--- config.mk ---
export PLATFORM = asap7
export DESIGN_NAME = toggle_cover_collector
export DESIGN_NICKNAME = d
export VERILOG_FILES = /design/src/rtl/toggle_cover_pkg.sv /design/src/rtl/toggle_popcount.sv /design/src/rtl/toggle_cover_collector.sv
export SDC_FILE = /design/constraint.sdc
export NUM_CORES = 1
export LEC_CHECK = 0
export ABC_AREA = 0
export BUFFER_PORTS_ARGS = -buffer_cell BUFx2_ASAP7_75t_R
export CAP_MARGIN = 20
export CORE_ASPECT_RATIO = 0.8
export CORE_UTILIZATION = 59
export CORNER = TC
export CTS_BUF_LIST = BUFx8_ASAP7_75t_R
export DETAILED_ROUTE_END_ITERATION = 10
export PLACE_DENSITY = 0.84
export SYNTH_ARGS = -nofsm -noshare
export SYNTH_HDL_FRONTEND = slang
export SYNTH_SLANG_ARGS = --single-unit
--- constraint.sdc ---
# times in ps, capacitances in fF
create_clock -name clock -period 1225 [get_ports clock]
set_input_delay 122.5 -clock clock [delete_from_list [all_inputs] [get_ports clock]]
set_output_delay 122.5 -clock clock [all_outputs]
set_load 2 [all_outputs]
--- src/rtl/toggle_cover_pkg.sv ---
// Shared types and helpers for the toggle-cover collector: FSM states,
// cover-point index mapping and a saturating counter add.
package toggle_cover_pkg;

   typedef enum logic [1:0] {
      IDLE  = 2'd0,
      PRIME = 2'd1,
      RUN   = 2'd2
   } state_e;

   function automatic int rise_idx(input int i);
      return 2 * i;
   endfunction

   function automatic int fall_idx(input int i);
      return 2 * i + 1;
   endfunction

   // Clamps at 2^cw-1; valid for cw up to 32.
   function automatic logic [32:0] sat_add(input logic [31:0] acc,
                                           input logic [31:0] inc,
                                           input int          cw);
      logic [32:0] sum;
      logic [32:0] lim;
      sum = {1'b0, acc} + {1'b0, inc};
      lim = (33'd1 << cw) - 33'd1;
      return (sum > lim) ? lim : sum;
   endfunction

endpackage

--- src/rtl/toggle_popcount.sv ---
// Combinational set-bit counter built as a balanced binary adder tree.
// Latency 0; no backpressure (pure function of the input word).
module toggle_popcount #(
   parameter int W  = 62,
   parameter int CW = $clog2(W + 1)
) (
   input  logic [W-1:0]  bits,
   output logic [CW-1:0] cnt
);

   // Leaves padded to a power of two; heap layout, node k sums nodes 2k and 2k+1.
   localparam int N = 1 << $clog2(W);

   logic [CW-1:0] node [1:2*N-1];

   genvar j, k;
   generate
      for (j = 0; j < N; j++) begin : g_leaf
         if (j < W) begin : g_bit
            assign node[N+j] = CW'(bits[j]);
         end else begin : g_pad
            assign node[N+j] = '0;
         end
      end
      for (k = 1; k < N; k++) begin : g_sum
         assign node[k] = node[2*k] + node[2*k+1];
      end
   endgenerate

   assign cnt = node[1];

endmodule

--- src/rtl/toggle_cover_collector.sv ---
// First-hit rise/fall toggle detector feeding the per-bit cover sink, with sticky bitmap and saturating count.
// Latency: edge at sample n pulses valid the cycle after edge n; no backpressure (sink must accept every pulse).
module toggle_cover_collector
   import toggle_cover_pkg::*;
#(
   parameter int WIDTH   = 31,
   parameter int COUNT_W = 16
) (
   input  logic                 clock,
   input  logic                 reset,
   input  logic [WIDTH-1:0]     sig,
   input  logic                 en,
   input  logic                 clear,
   output logic [2*WIDTH-1:0]   valid,
   output logic [2*WIDTH-1:0]   covered,
   output logic [COUNT_W-1:0]   cover_count,
   output logic                 all_covered
);

   localparam int NPTS = 2 * WIDTH;
   localparam int PW   = $clog2(NPTS + 1);

   state_e              state_q, state_d;
   logic [WIDTH-1:0]    prev_q, prev_d;
   logic [NPTS-1:0]     valid_q, valid_d;
   logic [NPTS-1:0]     covered_q, covered_d;
   logic [COUNT_W-1:0]  count_q, count_d;
   logic                all_q, all_d;

   logic [NPTS-1:0]     edges;
   logic [NPTS-1:0]     hit;
   logic [PW-1:0]       hit_cnt;

   always_comb begin
      edges = '0;
      for (int i = 0; i < WIDTH; i++) begin
         edges[rise_idx(i)] = ~prev_q[i] &  sig[i];
         edges[fall_idx(i)] =  prev_q[i] & ~sig[i];
      end
      hit = edges & ~covered_q;
   end

   toggle_popcount #(
      .W  (NPTS),
      .CW (PW)
   ) u_popcount (
      .bits (hit),
      .cnt  (hit_cnt)
   );

   always_comb begin
      state_d   = state_q;
      prev_d    = prev_q;
      valid_d   = '0;
      covered_d = covered_q;
      count_d   = count_q;

      if (clear) begin
         // Same-cycle edges are dropped; re-entry goes through PRIME.
         covered_d = '0;
         count_d   = '0;
         state_d   = en ? PRIME : IDLE;
      end else begin
         unique case (state_q)
            IDLE: begin
               if (en) state_d = PRIME;
            end
            PRIME: begin
               prev_d  = sig;
               state_d = en ? RUN : IDLE;
            end
            RUN: begin
               if (en) begin
                  valid_d   = hit;
                  covered_d = covered_q | hit;
                  prev_d    = sig;
                  count_d   = COUNT_W'(sat_add(32'(count_q), 32'(hit_cnt), COUNT_W));
               end else begin
                  state_d = IDLE;
               end
            end
            default: state_d = IDLE;
         endcase
      end

      all_d = &covered_d;
   end

   always_ff @(posedge clock or negedge reset) begin
      if (!reset) begin
         state_q   <= IDLE;
         prev_q    <= '0;
         valid_q   <= '0;
         covered_q <= '0;
         count_q   <= '0;
         all_q     <= 1'b0;
      end else begin
         state_q   <= state_d;
         prev_q    <= prev_d;
         valid_q   <= valid_d;
         covered_q <= covered_d;
         count_q   <= count_d;
         all_q     <= all_d;
      end
   end

   assign valid       = valid_q;
   assign covered     = covered_q;
   assign cover_count = count_q;
   assign all_covered = all_q;

endmodule

==> metrics.yaml <==
period_share: 0.909
synth_cells: 949
clk_latency_ps: 66
p_leak_uw: 0.107
seq_area_frac_synth: 0.493
io_pins: 176
grt-busiest-layer: "M2"
synthAdderAreaFrac: 0.0507
synth_top_area_cell: "DFFASRHQNx1"
syn_area_um2: 134
fmax_mhz: 898
grt_use_m4: 0.0408
numCtsBuffers: 17
synth_comb_area_leader: "simple AND/OR/NAND/NOR gates"
p_int_uw: 530
path_max_fanout: 6
drv_slew: 0
yosys-top-cells-area: "DFFASRHQNx1 49%, NOR2x1 8.4%, INVx1 6.6%, AND3x1 5.7%, FAx1 4.9%"
rows: 49
syn_avg_cell_area_um2: 0.141
post_cts_resized: 0
place_congestion: 0.587
clock_skew_ps: 5.62
coreArea_um2: 222
initial_core_util: 0.603
synthFlopType: "DFFASRHQNx1"
pwr_density_cell_mw_per_mm2: 6810
diodes: 0
worstPathRequired_ps: 1288
drt_iter0_drc: 260
async_reset_ff_frac: 1.00
via_per_inst: 6.97
synth_top_cell_area_share: 0.493
synth-xor-area-share: 0.0132
start_kind: "flop"
final_common_cell: "INVx1"
fin_setup_tns_ps: 0
ys.warnings.count: 1
cts_setup_buffers: 0
irDropWorstVdd_mv: 7.37
clock_sinks: 174
first_global_vias: 8561
clockBufferDepth: 2
synth_cell_types: 35
wirelength_mm: 2.93
p_sw_uw: 562
grt_pass1_wl_mm: 4.51
grtUsagem2: 0.301
layout-drive-gt1-share: 0.219
grt_overflow_total: 0
arrival_ps: 1176
die_h_um: 15.5
wire_per_inst_um: 2.10
grt_max_degree: 122
end_kind: "flop"
drc: 0
ctsHoldBuffers: 0
grt_util_all_layers: 0.121
nets: 1350
ant_nets: 0
cts_max_level: 4
synth-compound-area-share: 0.135
use_m3: 0.226
max-slew-margin-rel: 0.267
power.total_uw: 1090
finalCriticalPeriod_ps: 1113
most-common-layout-cells: "204 x INVx1, 174 x DFFASRHQNx1, 174 x TIEHIx1"
io_buffer_count: 175
vias: 9718
finalInstanceArea_um2: 160
dpl_cell_area_um2: 155
cts_tree: "done"
cts.clk_slew.worst_paths_ps: 22
status: "completed"
die_x_um: 18.8
hold_violations: 0
cts-root-buf: "BUFx8"
dpl.hpwl_mm: 2.11
setup_viol: 0
maxCapViolCount: 0
pwr-share-clk: 0.116
synth-simple-area-share: 0.220
dr.pass1.iters: 4
ys_ff_latch: 174
pwr-share-comb: 0.772
die-area_um2: 292
hold_class: "input port to asynchronous set/reset pin"
worstMarginPinSlew_ps: 235
rsz0062_at_grt: "no"
swShare: 0.515
seq_power_share: 0.112
area.growth.synth_to_final_pct: 19.8
critPathKind: "flop to flop"
-- metal layers --
| metal | wire (um) | vias to the layer above |
|---|---|---|
| M1 | - | 3440 |
| M2 | 999 | 5299 |
| M3 | 1380 | 852 |
| M4 | 443 | 127 |
| M5 | 104 | 0 |
| M6 | 0 | 0 |
| M7 | 0 | - |
-- critical path: stages (launching register included) --
cell and delay [ps]:
DFFASRHQNx1 80, NOR2x1 27, AND2x2 29, FAx1 61
FAx1 79, FAx1 38, INVx1 21, FAx1 44
INVx1 20, FAx1 44, INVx1 20, FAx1 62
INVx1 19, FAx1 109, INVx1 36, FAx1 72
FAx1 34, INVx1 20, FAx1 36, FAx1 67
INVx1 18, OR3x1 35, AO21x1 27, AND3x1 26
OR4x1 44, OA211x2 35
-- synth_stat cells (2+ instances only) --
cell         number
DFFASRHQNx1     174
OAI22x1           8
AO21x1           66
OR2x2             5
MAJx2             2
FAx1             32
XOR2x2            2
AOI221x1          6
BUFx2            36
NAND3x1           4
OR3x1            17
AND2x2           12
INVx1           202
OR5x1             7
NAND2x1          35
OA21x2           34
OA22x2            4
AO32x1            2
AND4x1            7
OA211x2           4
AOI22x1           3
BUFx6f            2
NOR2x1          128
OR4x1            18
AOI21x1          30
AND3x1           87
OAI21x1           3
NOR3x1            4
XNOR2x2           9
-- cells by family after synthesis --
| logic type | Yosys count |
|---|---|
| AND/OR/NAND/NOR | 324 |
| buffers and inverters | 240 |
| flip-flops | 174 |
| AO/OA/AOI/OAI | 165 |
| adder cells (fa/ha/maj) | 34 |
| XOR/XNOR | 11 |
| other | 1 |
-- final timing paths --
path,from,endpoint,slack (ps),depth (start not counted)
max in group asynchronous,reset,prev_q[20],1009,2
worst max register to register,prev_q[13],cover_count[6],112,25
min in group clock,covered[35],valid[35],61,1
worst min-delay path,reset,covered[48],60,1
worst max-delay path,prev_q[13],cover_count[6],112,25
worst min register to register,covered[35],valid[35],61,1
-- power by group through the flow --
stage | sequential, uW | combinational (uW) | clock, uW
after global routing | 123 | 878 | 131
after global placement | 125 | 830 | 0
after detailed placement | 125 | 835 | 0
after CTS | 122 | 840 | 126
after floorplan | 123 | 775 | 0
final | 122 | 843 | 126
-- metrics by stage --
stage	utilization	worst slack [ps]	cells	hold slack, ps
2_1_floorplan	-	164	1122	59.7
6_report	0.722	112	1394	60.5
3_5_place_dp	0.697	53.8	1362	66.3
3_3_place_gp	0.697	80.3	1362	64.4
5_1_grt	0.722	59.8	1394	61.3
4_1_cts	0.722	111	1394	60.5
-- area by class of cell --
| class | count | area, um^2 |
|---|---|---|
| tie cells | 174 | 7.61 |
| repair buffers | 180 | 13.4 |
| flip-flops and latches | 174 | 66.0 |
| clock inverters | 15 | 2.62 |
| well taps | 98 | 2.86 |
| fillers | 1187 | 61.8 |
| inverters | 202 | 8.84 |
| clock buffers | 17 | 2.97 |
| multi-input cells | 534 | 56.2 |
-- flip-flops by register name, summed over array words and instances (netlist names) --
| name | flops |
|---|---|
| all_covered | 1 |
| valid | 62 |
| cover_count | 16 |
| covered | 62 |
| prev_q | 31 |
| state_q | 2 |
Power figures use the tool's default switching activity.
